<file path="src/rtl/multi_cycle_ctrl.sv">
// multi_cycle_ctrl: main control FSM of the RISC_PROC multi-cycle core.
// Sequences the shared datapath through FETCH/DECODE/EXEC/MEM/WB. The opcode,
// function and shift-direction fields are latched on the DECODE edge, so the
// EXEC/MEM/WB controls are immune to later opcode changes. DECODE itself reacts
// to the live opcode, which is valid in the cycle after the IR write.
// Optional feature: define MULTI_CYCLE_CTRL_RETIRE_CNT_EN to add the 32-bit
// instRetired counter output.
module multi_cycle_ctrl #(
   parameter bit IDLE_ON_HALT = 1'b0
) (
   input  logic       clk,
   input  logic       resetN,
   input  logic       run,
   input  logic [3:0] opcode,
   input  logic [2:0] funcIn,
   input  logic       shiftDirIn,
   input  logic       zero,
   input  logic       memReady,
   output logic [2:0] aluOp,
   output logic [2:0] func,
   output logic       shiftDirection,
   output logic       aluSrcA,
   output logic [1:0] aluSrcB,
   output logic       pcWrite,
   output logic       irWrite,
   output logic       memRead,
   output logic       memWrite,
   output logic       regWrite,
   output logic       iorD,
   output logic       regDst,
   output logic       memToReg,
   output logic [1:0] pcSrc,
   output logic       busy,
   output logic       illegal
`ifdef MULTI_CYCLE_CTRL_RETIRE_CNT_EN
   ,
   output logic [31:0] instRetired
`endif
);

   typedef enum logic [2:0] {
      S_IDLE,
      S_FETCH,
      S_DECODE,
      S_EXEC,
      S_MEM,
      S_WB,
      S_HALT
   } state_e;

   localparam logic [3:0] OP_R     = 4'h0;
   localparam logic [3:0] OP_ADDI  = 4'h1;
   localparam logic [3:0] OP_SHIFT = 4'h2;
   localparam logic [3:0] OP_LW    = 4'h3;
   localparam logic [3:0] OP_SW    = 4'h4;
   localparam logic [3:0] OP_BEQ   = 4'h5;
   localparam logic [3:0] OP_SLTI  = 4'h6;
   localparam logic [3:0] OP_JMP   = 4'h7;
   localparam logic [3:0] OP_HALT  = 4'hF;

   localparam logic [2:0] ALU_ADD   = 3'd0;
   localparam logic [2:0] ALU_SUB   = 3'd1;
   localparam logic [2:0] ALU_FUNC  = 3'd2;
   localparam logic [2:0] ALU_SHIFT = 3'd3;
   localparam logic [2:0] ALU_CMP   = 3'd4;

   state_e     state_q, state_d;
   logic [3:0] opcode_q, opcode_d;
   logic [2:0] func_q, func_d;
   logic       shift_dir_q, shift_dir_d;

   // 8..E are unassigned; F is HALT and handled separately.
   logic       op_illegal;
   assign op_illegal = opcode[3] && (opcode != OP_HALT);

   // State register and latched instruction fields
   always_ff @(posedge clk or negedge resetN) begin
      // NOTE: sequential state uses non-blocking (<=) so every flop samples pre-edge values.
      if (!resetN) begin
         state_q     <= S_IDLE;
         opcode_q    <= 4'h0;
         func_q      <= 3'd0;
         shift_dir_q <= 1'b0;
      end else begin
         state_q     <= state_d;
         opcode_q    <= opcode_d;
         func_q      <= func_d;
         shift_dir_q <= shift_dir_d;
      end
   end

   // Next-state logic and field capture in DECODE
   always_comb begin
      // NOTE: hold-value defaults first; any path that skips an assignment would infer a latch.
      state_d     = state_q;
      opcode_d    = opcode_q;
      func_d      = func_q;
      shift_dir_d = shift_dir_q;
      case (state_q)
         S_IDLE:   if (run) state_d = S_FETCH;
         S_FETCH:  if (memReady) state_d = S_DECODE;
         S_DECODE: begin
            opcode_d    = opcode;
            func_d      = funcIn;
            shift_dir_d = shiftDirIn;
            if (opcode == OP_JMP || op_illegal) state_d = S_FETCH;
            else if (opcode == OP_HALT)         state_d = S_HALT;
            else                                state_d = S_EXEC;
         end
         S_EXEC: begin
            if (opcode_q == OP_BEQ)                         state_d = S_FETCH;
            else if (opcode_q == OP_LW || opcode_q == OP_SW) state_d = S_MEM;
            else                                            state_d = S_WB;
         end
         S_MEM: begin
            if (memReady) state_d = (opcode_q == OP_SW) ? S_FETCH : S_WB;
         end
         S_WB:     state_d = S_FETCH;
         S_HALT:   state_d = IDLE_ON_HALT ? S_IDLE : S_HALT;
         default:  state_d = S_IDLE;
      endcase
   end

   // Moore-style datapath controls, qualified by memReady/zero where defined
   always_comb begin
      aluOp          = ALU_ADD;
      func           = 3'd0;
      shiftDirection = 1'b0;
      aluSrcA        = 1'b0;
      aluSrcB        = 2'd0;
      pcWrite        = 1'b0;
      irWrite        = 1'b0;
      memRead        = 1'b0;
      memWrite       = 1'b0;
      regWrite       = 1'b0;
      iorD           = 1'b0;
      regDst         = 1'b0;
      memToReg       = 1'b0;
      pcSrc          = 2'd0;
      busy           = 1'b0;
      illegal        = 1'b0;
      if (state_q != S_IDLE && state_q != S_HALT) begin
         busy           = 1'b1;
         func           = func_q;
         shiftDirection = shift_dir_q;
      end
      case (state_q)
         S_FETCH: begin
            memRead = 1'b1;
            aluSrcB = 2'd2;
            irWrite = memReady;
            pcWrite = memReady;
         end
         S_DECODE: begin
            if (opcode == OP_JMP) begin
               pcWrite = 1'b1;
               pcSrc   = 2'd2;
            end
            illegal = op_illegal;
         end
         S_EXEC: begin
            aluSrcA = 1'b1;
            aluSrcB = (opcode_q == OP_R || opcode_q == OP_SHIFT) ? 2'd0 : 2'd1;
            case (opcode_q)
               OP_R:     aluOp = ALU_FUNC;
               OP_SHIFT: aluOp = ALU_SHIFT;
               OP_BEQ:   aluOp = ALU_SUB;
               OP_SLTI:  aluOp = ALU_CMP;
               default:  aluOp = ALU_ADD;
            endcase
            if (opcode_q == OP_BEQ) begin
               pcWrite = zero;
               pcSrc   = 2'd1;
            end
         end
         S_MEM: begin
            iorD     = 1'b1;
            memRead  = (opcode_q == OP_LW);
            memWrite = (opcode_q == OP_SW);
         end
         S_WB: begin
            regWrite = 1'b1;
            regDst   = (opcode_q == OP_R || opcode_q == OP_SHIFT);
            memToReg = (opcode_q == OP_LW);
         end
         default: ;
      endcase
   end

`ifdef MULTI_CYCLE_CTRL_RETIRE_CNT_EN
   logic        retire;
   logic [31:0] retired_q, retired_d;

   // Flag the final-state exit of each instruction (HALT never retires)
   always_comb begin
      retire = 1'b0;
      case (state_q)
         S_DECODE: retire = (opcode == OP_JMP) || op_illegal;
         S_EXEC:   retire = (opcode_q == OP_BEQ);
         S_MEM:    retire = memReady && (opcode_q == OP_SW);
         S_WB:     retire = 1'b1;
         default:  retire = 1'b0;
      endcase
      retired_d = retire ? retired_q + 32'd1 : retired_q;
   end

   // Retired-instruction counter, wraps at 2^32
   always_ff @(posedge clk or negedge resetN) begin
      if (!resetN) retired_q <= 32'd0;
      else         retired_q <= retired_d;
   end

   assign instRetired = retired_q;
`endif

endmodule

</file>
<file path="config.mk">
export PLATFORM = ihp-sg13g2
export DESIGN_NAME = multi_cycle_ctrl
export DESIGN_NICKNAME = d
export VERILOG_FILES = /design/src/rtl/multi_cycle_ctrl.sv
export SDC_FILE = /design/constraint.sdc
export NUM_CORES = 1
export LEC_CHECK = 0
export ABC_CLOCK_PERIOD_IN_PS = 1900
export BUFFER_PORTS_ARGS = -buffer_cell sg13g2_buf_2
export CAP_MARGIN = 20
export CORE_AREA = 18 18 81 84
export CTS_CLUSTER_DIAMETER = 150
export DETAILED_ROUTE_END_ITERATION = 12
export DIE_AREA = 0 0 99 102
export SETUP_SLACK_MARGIN = 0.5
export SLEW_MARGIN = 20
export SYNTH_ARGS = -nofsm -noshare
export SYNTH_HDL_FRONTEND = slang
export SYNTH_SLANG_ARGS = --single-unit
</file>
<file path="constraint.sdc">
create_clock -name clk -period 1.9 [get_ports clk]
set_input_delay 0.095 -clock clk [delete_from_list [all_inputs] [get_ports clk]]
set_output_delay 0.095 -clock clk [all_outputs]
set_load 0.02 [all_outputs]
</file>
After elaboration in Yosys (flattened, before gate mapping)
Cells that the tools add are included.
Widths: inputs -> output; s select.
{"block": "classes", "eq_ne": 18, "reduce_logical": 9, "mux": 31}
{"operator": "$mux 3", "n": 9}
{"operator": "$pmux 3 s7", "n": 1}
{"operator": "$eq 4x3->1 const B", "n": 4}
{"operator": "$mux 1", "n": 15}
{"operator": "$pmux 3 s4", "n": 1}
{"operator": "$eq 3x3->1 const B", "n": 3}
{"operator": "$eq 4x2->1 const B", "n": 2}
{"operator": "$pmux 2 s2", "n": 2}
{"operator": "$eq 3x2->1 const B", "n": 2}
{"operator": "$ne 2x2->1 const B", "n": 3}
{"operator": "$eq 4x4->1 const B", "n": 1}
{"operator": "$logic_not 4->1", "n": 1}
{"operator": "$ne 4x4->1 const B", "n": 1}
{"operator": "$eq 3x1->1 const B", "n": 1}
{"operator": "$logic_not 3->1", "n": 1}
{"operator": "$logic_or 1x1->1", "n": 3}
{"operator": "$ne 3x3->1 const B", "n": 1}
{"operator": "$pmux 1 s3", "n": 1}
{"operator": "$reduce_and 3->1", "n": 1}
{"operator": "$reduce_bool 3->1", "n": 1}
{"operator": "$logic_and 1x1->1", "n": 2}
{"operator": "$mux 2", "n": 1}
{"operator": "$pmux 1 s2", "n": 1}
{"block": "totals", "register_bits": 11, "input_bits": 13, "wordCells": 62, "out_inout_bits": 22}

Depth between registers and ports, before layout
Gate-level depths: netlist (run 1).
{"block": "depth", "ltp_word": 5, "depth_mapped": 6, "ltp_nobuf": 5}

Least setup slack after synthesis (run 1)
OpenSTA, ideal clock, no wires.
{"block": "synth_timing", "kind": "reg2out", "start": "reg state_q[0]", "end": "out pcWrite", "arrival_time_ns": 0.970, "n_path_buf": 1, "slack_ns": 0.835, "path_stages_with_launch": 6, "required_ns": 1.805, "path_cell_list": "dfrbpq_1 > buf_8 > nand2b_1 > nor4_1 > a21o_1 > a21o_1"}
{"block": "synth_between", "elab_chain_cells": 2, "elab_cells_between_ends": 4, "cone_classes": "eq/ne: 3; mux: 1"}
{"item": "start: declaration", "line": "67", "rtl": "state_e state_q, state_d;"}
{"item": "start signal: assignment", "line": "85", "rtl": "state_q <= state_d;"}
{"item": "$eq 3x2->1 or $eq 3x1->1 (tied branches)", "line": "147", "rtl": "case (state_q)"}
{"item": "$pmux 1 s3 (*)", "line": "147"}
{"item": "end: declaration", "line": "24", "rtl": "output logic pcWrite,"}
Every way passes the cells marked *; elsewhere a longest branch is shown, timed or not.

Final worst setup path (run 1)
Same ends and word-level chain as after synthesis.

==> results of run 1 <==
## flip-flops by register name (all words and copies together), names as in the netlist
| signal | cells |
|---|---|
| state_q | 3 |
| opcode_q | 4 |
| shift_dir_q | 1 |
| func_q | 3 |
## metal layers
metal / vias up / global-route usage [%] / part of all wire (%)
Metal5: - / 0 / 0
Metal4: 0 / 0 / 1.0
Metal3: 9 / 5.76 / 38
Metal2: 335 / 12.4 / 61
Metal1: 408 / - / -
## worst min-delay path, stage by stage
cell and delay [ns]:
buf_2 0.07, nand2_1 0.04, o21ai_1 0.04
## how the worst max path moves through the flow
| stage | end | slack, ns | cells after the start |
|---|---|---|---|
| after floorplan | pcWrite | 0.83 | 5 |
| after global placement | illegal | 0.76 | 5 |
| after detailed placement | illegal | 0.74 | 5 |
| after CTS | illegal | 0.54 | 5 |
| after global routing | pcWrite | 0.52 | 6 |
| final | pcWrite | 0.63 | 6 |
## stage by stage
| stage | util, % | std cells | hold slack [ns] | total power [mW] |
|---|---|---|---|---|
| 6_report | 43.0 | 132 | 0.102 | 1.26 |
| 5_1_grt | 43.0 | 132 | 0.105 | 1.34 |
| 4_1_cts | 42.9 | 132 | 0.0999 | 1.26 |
| 3_5_place_dp | 42.1 | 128 | 0.278 | 1.18 |
| 3_3_place_gp | 42.1 | 128 | 0.281 | 1.18 |
| 2_1_floorplan | - | 93 | 0.191 | 1.05 |
## area by class of cell
type                    count  area, um2
multi-input cells          69        755
flip-flops and latches     11        539
inverters                   9       54.4
fillers                   264       2280
clock buffers               3       27.2
clock inverters             1       5.44
repair buffers             39        345
## cell families (layout without fill, tap and decap cells)
family	after synthesis	in the layout	synth area share (%)
xor gates and xnor gates	2	2	1.99
and+or+nand+nor	43	43	27.1
DFF	11	11	36.9
AOI/OAI and AO/OA	15	15	11.2
muxes	9	9	11.2
buffers and inverters	13	52	11.7
## cell usage in the layout (no fill, tap or decap)
cell type,instances
or4_1,1
nand2_1,6
nand4_1,1
nand2_2,1
buf_1,5
or3_1,1
or2_1,1
nor2_1,8
a21o_1,2
o21ai_1,6
and4_1,1
a22oi_1,2
nor2_2,1
nor2b_1,9
inv_4,1
and3_1,1
buf_2,37
a221oi_1,3
nor4_1,1
nand2b_2,1
inv_1,9
nand3b_1,1
dfrbpq_1,11
a21oi_1,2
nor3_1,4
mux2_1,9
nand2b_1,1
and2_1,3
nand3_1,1
xor2_1,2
## report_power, final
part	switching [mW]	internal (mW)
clock network	0.0489	0.0332
logic	0.344	0.292
registers	0.0710	0.469
total	0.464	0.794
## timing repair
action	CTS	global route
gates resized for setup	0	1
setup endpoints to repair	0	1
hold buffers	0	0
==> results.json, run 1 <==
{
  "crit_family": "simple AND/OR/NAND/NOR gates",
  "synth_common_cells": "dfrbpq_1, mux2_1, nor2_1, nor2b_1, inv_1",
  "clkLatencyLatePin_ns": 0.16,
  "firstDrtPassIters": 4,
  "fin_area_um2": 1730,
  "place_hpwl_um": 2640,
  "synthCells": 93,
  "h-tree-depth": 1,
  "max-vdd-ir-drop_v": 0.00788,
  "worstPathRequired_ns": 1.80,
  "nNetsFinal": 146,
  "dieArea_um2": 10100,
  "synth_most_common_cell": "dfrbpq_1",
  "yosysWarnings": 1,
  "critPathCaptureType": "output port",
  "finalSetupTns_ns": 0,
  "hp-start": "opcode[0]",
  "clk_pin_slew_ns": 0.07,
  "start_kind": "register",
  "cts_setup_buffers": 0,
  "rsz0062_at_grt": "no",
  "routed_wl_um": 3100,
  "crit_path_max_incr_delay_ns": 0.24,
  "antenna_found_initial": 0,
  "place_area_um2": 1690,
  "worst-path-buf-inv": 2,
  "synth-main-ff-cell": "dfrbpq_1",
  "drive_above_1_share_pct": 31.1,
  "slew_viol_final": 0,
  "worst_path_most_repeated_cell": "a21o_1",
  "hp-class": "in2reg",
  "drtAntennaViolNets": 0,
  "vias": 752,
  "power_per_cell_area_nw_per_um2": 729,
  "n_antenna_cell": 0,
  "clockRootBuffer": "buf_2",
  "synthTopCellsByArea": "dfrbpq_1, mux2_1, nor2b_1, buf_8, nor2_1",
  "fin_ws_ns": 0.633,
  "gp_congestion": 0.495,
  "cts.path.max_buffers": 2,
  "pre_cts_ws_ns": 0.742,
  "critPathArrivalTime_ns": 1.17,
  "first_global_vias": 757,
  "ys_seq_area_share_pct": 36.9,
  "min_to": "opcode_q[0]",
  "drv_fanout": 0,
  "io_buffers": 34,
  "tapCellCount": 0,
  "rows": 17,
  "routedLengthmetal2_um": 1900,
  "finClkSkew_ns": 0.00249,
  "initial_core_util_pct": 36.4,
  "min_period_over_period_pct": 66.7,
  "drt_iter0_drc": 80,
  "timing.reg2reg.setup_slack_ns": 0.81,
  "crit_chain": "buf_1 > nor2b_1 > and2_1 > a21o_1 > a21o_1 > buf_2",
  "via_per_inst": 5.70,
  "cts_tree": "built",
  "wire_per_inst_um": 23.5,
  "wl_metal3_um": 1160,
  "ff2ff_path_depth": 6,
  "crit_path_start": "state_q[0]",
  "drv_cap": 0,
  "ys_types": 29,
  "clkSinkCount": 11,
  "synth_area_per_cell_um2": 15.7,
  "r2r_end": "state_q[2]",
  "finalHoldViolCount": 0,
  "netlist_area_um2": 1460,
  "fmax_ghz": 0.789,
  "timing.rr.start": "state_q[1]",
  "yosysTopAreaCell": "dfrbpq_1",
  "leakagePower_nw": 149,
  "status": "completed",
  "grt_pass1_wl_um": 4870,
  "crit_fanout": 6,
  "core_area_um2": 4010,
  "numCtsBuffers": 3,
  "ys_ff_latch": 11,
  "min_path_cells": 3,
  "die_h_um": 102,
  "boundaryPins": 35,
  "grt_overflow": 0,
  "grt_max_degree": 9,
  "route.metal4.wl_um": 31,
  "grt_usage_pct": 4.37,
  "synth.top_cell.area_share_pct": 36.9,
  "area_growth_pct": 18.1,
  "finalSetupViolations": 0,
  "slew_headroom_pct": 90.0,
  "crit_type": "reg2out",
  "syn_nets": 106,
  "tightest_slew_ns": 0.252,
  "critPathSlowestCell": "dfrbpq_1",
  "die_w_um": 99,
  "layout_min_cycle_time_ns": 1.27,
  "drc": 0
}
Note: power is estimated with default switching activity, not from simulation.
==> inputs of run 2 (changes only) <==
- ABC_AREA: unset -> 1
- ABC_CLOCK_PERIOD_IN_PS: 1900 -> 1200
- clock period: 1.9 -> 1.2 ns (I/O delays scaled with it)
==> run 2 against run 1 <==
Clock skew fell by 0.0014 ns; combinational power is 120% higher; die area unchanged; wire length is 25% higher; critical path depth increased by 5; non-clock buffer count is 33 higher; count of clock-buffer cells in the layout is the same; utilization grew 14 points; clock power grew 52%.
==> results.json, run 2 <==
{
  "status": "completed",
  "core_area_um2": 4010,
  "finalHoldWorstSlack_ns": 0.0653,
  "hp-class": "in2reg",
  "synth_most_common_cell": "nand2_1",
  "tapCellCount": 0,
  "die_h_um": 102,
  "clkLatencyLatePin_ns": 0.16,
  "leakagePower_nw": 127,
  "route.metal4.wl_um": 267,
  "nFillCells": 234,
  "synthCells": 104,
  "netlist_area_um2": 1360,
  "grt_pass1_wl_um": 5510,
  "rsz0062_at_grt": "yes",
  "regArea_um2": 546,
  "syn_nets": 117,
  "finalSetupViolations": 0,
  "p_total_mw": 2.37,
  "slew_headroom_pct": 92.8,
  "drv_fanout": 0,
  "firstDrtPassIters": 4,
  "finClkSkew_ns": 0.00108,
  "synth_area_per_cell_um2": 13.1,
  "nNetsFinal": 192,
  "wl_metal3_um": 1540,
  "grt_overflow": 0,
  "synth_common_cells": "nand2_1, nor2_1, inv_1",
  "initial_core_util_pct": 34.0,
  "grt_max_degree": 7,
  "drv_cap": 0,
  "cts.path.max_buffers": 2,
  "max-vdd-ir-drop_v": 0.00799,
  "drive_above_1_share_pct": 50.6,
  "numCtsBuffers": 3,
  "finalHoldViolCount": 0,
  "drc": 0,
  "routedLengthmetal2_um": 2060,
  "boundaryPins": 35,
  "clk_pin_slew_ns": 0.06,
  "die_w_um": 99,
  "routed_wl_um": 3860,
  "via_per_inst": 5.21,
  "wire_per_inst_um": 21.7,
  "largest_register_ffs": 4,
  "yosysTopAreaCell": "dfrbpq_1",
  "clockRootBuffer": "buf_2",
  "finalSetupTns_ns": 0,
  "crit_type": "reg2reg",
  "ys_ff_latch": 11,
  "critPathCaptureType": "register",
  "layout_min_cycle_time_ns": 1.03,
  "antenna_found_initial": 0,
  "h-tree-depth": 1,
  "clkSinkCount": 11,
  "place_hpwl_um": 2560,
  "min_period_over_period_pct": 86.0,
  "slew_viol_final": 0,
  "power_per_cell_area_nw_per_um2": 1040,
  "first_global_vias": 864,
  "drtAntennaViolNets": 0,
  "cts_tree": "built",
  "tightest_slew_ns": 0.181,
  "dieArea_um2": 10100,
  "worstPathRequired_ns": 1.25,
  "synthTopCellsByArea": "dfrbpq_1, nand2_1, nor2_1, mux2_1, inv_1",
  "area_growth_pct": 66.7,
  "ys_types": 24,
  "ys_seq_area_share_pct": 39.5,
  "final_common_cell": "buf_2",
  "n_antenna_cell": 0,
  "drt_iter0_drc": 113,
  "multi_input_area_um2": 780,
  "largest-register": "opcode_q",
  "crit_fanout": 4,
  "gp_congestion": 0.533,
  "start_kind": "register",
  "yosysWarnings": 1,
  "final_cell_mix": "buf_2, buf_1, nand2_1, buf_8, nor2_2",
  "grt_usage_pct": 4.94,
  "top_regs": "opcode_q (4), func_q (3), state_q (3)",
  "critPathArrivalTime_ns": 1.08,
  "synth-main-ff-cell": "dfrbpq_1",
  "fmax_ghz": 0.969,
  "synth.top_cell.area_share_pct": 39.5,
  "rows": 17,
  "vias": 928,
  "io_buffers": 34
}
-- run 2: cell count changes in the layout (fill, tap and decap cells not counted), moves of 5 or more --
cell     change
buf_1       +20
buf_8       +13
inv_2        +6
mux2_1       -5
nand2_1      +8
nand2_2      +8
nor2_2       +9
-- run 2: final cells by class --
type / count / area share [%]
multi-input combinational: 76 / 34.3
clock inverter: 1 / 0.240
clock buffer: 3 / 1.20
sequential: 11 / 24.0
inverter: 15 / 5.11
timing repair buffer: 72 / 35.1
-- run 2: cell families after synthesis --
logic type      after synthesis  synth area share [%]
compound gates               10                  7.32
flops                        11                  39.5
buf+inv                      17                  9.99
mux                           4                  5.33
simple gates                 62                  37.8
-- run 2: per-stage QoR --
stage / util (%) / std cells / area, um2 / setup WS [ns]
6_report: 56.7 / 178 / 2270 / 0.168
5_1_grt: 56.7 / 178 / 2270 / 0.0906
4_1_cts: 52.0 / 168 / 2090 / 0.221
3_5_place_dp: 42.5 / 139 / 1700 / 0.250
3_3_place_gp: 42.5 / 139 / 1700 / 0.284
2_1_floorplan: - / 104 / 1420 / 0.358
-- run 2: path summary, 6_finish.rpt --
| kind | from | end | slack, ns | cells past startpoint |
|---|---|---|---|---|
| worst max-delay path | state_q[1] | state_q[0] | 0.17 | 11 |
| worst min-delay path | opcode[1] | opcode_q[1] | 0.07 | 3 |
| worst max register to register | state_q[1] | state_q[0] | 0.17 | 11 |
| worst min register to register | func_q[1] | func_q[1] | 0.33 | 1 |
| max in group asynchronous | resetN | opcode_q[0] | 0.86 | 2 |
| min in group asynchronous | resetN | state_q[1] | 0.12 | 1 |
-- run 2: per-layer routing --
metal | vias to the layer above | GRT usage (%) | part of all wire [%]
Metal5 | - | 0 | 0
Metal2 | 401 | 12.8 | 53
Metal3 | 41 | 7.47 | 40
Metal4 | 0 | 0 | 6.9
Metal1 | 486 | - | -
-- run 2: timing repair --
action | 4_1_cts | 5_1_grt
gates resized for setup | 26 | 19
endpoints found under the hold margin | 0 | 0
gates cloned | 0 | 0
setup buffers | 25 | 10
pin swaps | 12 | 7
setup endpoints to repair | 33 | 33
hold buffers | 0 | 0
-- run 2: power breakdown --
part / internal, mW / switching [mW]
sequential: 0.748 / 0.106
clock: 0.0524 / 0.0729
combinational: 0.681 / 0.708
-- run 2: critical path, cell delays in order, from the launching register on --
cell and delay (ns):
dfrbpq_2 0.22, buf_2 0.09, buf_2 0.08, nor2_2 0.05
nand2_2 0.09, buf_1 0.08, nand2_1 0.04, nand2_1 0.07
nand2_2 0.06, inv_2 0.05, nor2_2 0.05, a21oi_1 0.04
==> inputs of run 3 (changes only) <==
- ABC_CLOCK_PERIOD_IN_PS: 1200 -> 1000
- GPL_TIMING_DRIVEN: unset -> 1
- clock period: 1.2 -> 1 ns (I/O delays scaled with it)
==> run 3 against run 2 <==
Global-route usage about the same; sequential share of layout area fell by 0.30 points; sequential power rose by 21%; largest power group unchanged.
==> results.json, run 3 (synthesis gave the netlist of run 2 again) <==
{
  "finalHoldViolCount": 0,
  "antenna_found_initial": 0,
  "clk_pin_slew_ns": 0.06,
  "n_antenna_cell": 0,
  "crit_type": "reg2out",
  "worstPathRequired_ns": 0.95,
  "dieArea_um2": 10100,
  "power.internal_mw": 1.84,
  "grt_max_degree": 7,
  "power_per_cell_area_nw_per_um2": 1260,
  "via_per_inst": 4.97,
  "swShare_pct": 36.4,
  "holdBufCountCts": 0,
  "clkPwrFrac_pct": 5.1,
  "p_sw_mw": 1.06,
  "crit_family": "simple AND/OR/NAND/NOR gates",
  "final_common_cell": "buf_2",
  "combPwrFrac_pct": 59.5,
  "cts.path.max_buffers": 2,
  "routedLengthmetal2_um": 1990,
  "start_kind": "register",
  "tapCellCount": 0,
  "nFillCells": 233,
  "clockRootBuffer": "buf_2",
  "h-tree-depth": 1,
  "wl_metal3_um": 1510,
  "nNetsFinal": 187,
  "route.metal4.wl_um": 46,
  "drtAntennaViolNets": 0,
  "largest-register": "opcode_q",
  "critPathSlowestCell": "dfrbpq_2",
  "critPathArrivalTime_ns": 0.92,
  "finalSetupViolations": 0,
  "leakagePower_nw": 126,
  "die_w_um": 99,
  "vias": 860,
  "first_global_vias": 875,
  "grt_usage_pct": 4.97,
  "drt_iter0_drc": 66,
  "initial_core_util_pct": 34.0,
  "crit_fanout": 4,
  "fmax_ghz": 1.03,
  "hp-class": "in2reg",
  "grt_pass1_wl_um": 5540,
  "max-vdd-ir-drop_v": 0.00926,
  "tightest_slew_ns": 0.168,
  "die_h_um": 102,
  "layout_min_cycle_time_ns": 0.968,
  "core_area_um2": 4010,
  "status": "completed",
  "grt_overflow": 0,
  "clkSinkCount": 11,
  "worst-path-buf-inv": 2,
  "critPathCaptureType": "output port",
  "finClkSkew_ns": 0.000761,
  "p_total_mw": 2.90,
  "finalHoldWorstSlack_ns": 0.0570,
  "drv_fanout": 0,
  "drv_cap": 0,
  "final_cell_mix": "buf_2, buf_1, buf_8, nand2_1, nor2_2",
  "boundaryPins": 35,
  "slew_viol_final": 0,
  "sequentialPowerShare_pct": 35.4,
  "drive_above_1_share_pct": 55.5,
  "slew_headroom_pct": 93.3,
  "top_regs": "opcode_q (4), func_q (3), state_q (3)",
  "crit_chain": "nand3_1 > inv_2 > and2_2 > a21oi_2 > nand2b_2 > buf_8",
  "clkLatencyLatePin_ns": 0.16,
  "regArea_um2": 546,
  "area_growth_pct": 68.8,
  "min_period_over_period_pct": 96.8,
  "wire_per_inst_um": 20.5,
  "rsz0062_at_grt": "yes",
  "multi_input_area_um2": 798,
  "rows": 17,
  "largest_register_ffs": 4,
  "place_hpwl_um": 2640,
  "gp_congestion": 0.517,
  "numCtsBuffers": 3,
  "cts_tree": "built",
  "crit_path_max_incr_delay_ns": 0.24,
  "firstDrtPassIters": 4,
  "routed_wl_um": 3540,
  "drc": 0,
  "io_buffers": 34
}
[run 3: final timing paths]
kind                            cells after the start  slack (ns)     endpoint        from
max in group asynchronous                           2        0.66  opcode_q[1]      resetN
worst min-delay path                                3        0.06  opcode_q[1]   opcode[1]
min in group asynchronous                           1        0.11   state_q[1]      resetN
worst max register to register                      7        0.06    func_q[0]  state_q[1]
worst max-delay path                                6        0.03      pcWrite  state_q[1]
worst min register to register                      1        0.32    func_q[2]   func_q[2]
[run 3: worst reg2reg max path, stage delays in order (launching register included)]
cell      delay (ns)
dfrbpq_2        0.24
inv_4           0.05
nor2_2          0.08
nand2_2         0.09
buf_1           0.09
buf_2           0.08
buf_8           0.08
mux2_1          0.12
[run 3: power groups by stage]
stage | clock network (mW) | logic [mW] | registers (mW)
floorplan | 0 | 0.822 | 0.988
global placement | 0 | 1.10 | 1.02
detailed placement | 0 | 1.13 | 1.02
CTS | 0.156 | 1.54 | 1.02
global route | 0.172 | 1.87 | 1.05
finish | 0.148 | 1.73 | 1.03
[run 3: repair_timing]
item | 4_1_cts | 5_1_grt
setup buffers | 21 | 7
hold endpoints to repair | 0 | 0
setup endpoints to repair | 33 | 33
gates resized for setup | 30 | 16
pin swaps | 8 | 7
[run 3: metrics by stage]
step	setup TNS, ns	setup slack [ns]	util, %	instances	instance area [um2]
after CTS	0	0.0428	53.8	166	2160
after floorplan	0	0.168	-	104	1440
after detailed placement	0	0.0649	43.4	141	1740
after global routing	-0.102	-0.0386	57.4	173	2300
after global placement	0	0.0892	43.4	141	1740
final	0	0.0316	57.4	173	2300
[run 3: final cells by class]
class / instances / share of cell area (%)
multi-input combinational: 76 / 34.7
clock buffer: 3 / 1.18
sequential: 11 / 23.7
inverter: 15 / 5.36
clock inverter: 1 / 0.237
timing repair buffer: 67 / 34.8
[run 3: routing by layer]
layer   GRT usage [%]  vias up  share of wire, %
Metal5              0        -                 0
Metal4              0        0               1.3
Metal3           7.02       11                43
Metal2           13.5      375                56
Metal1              -      474                 -
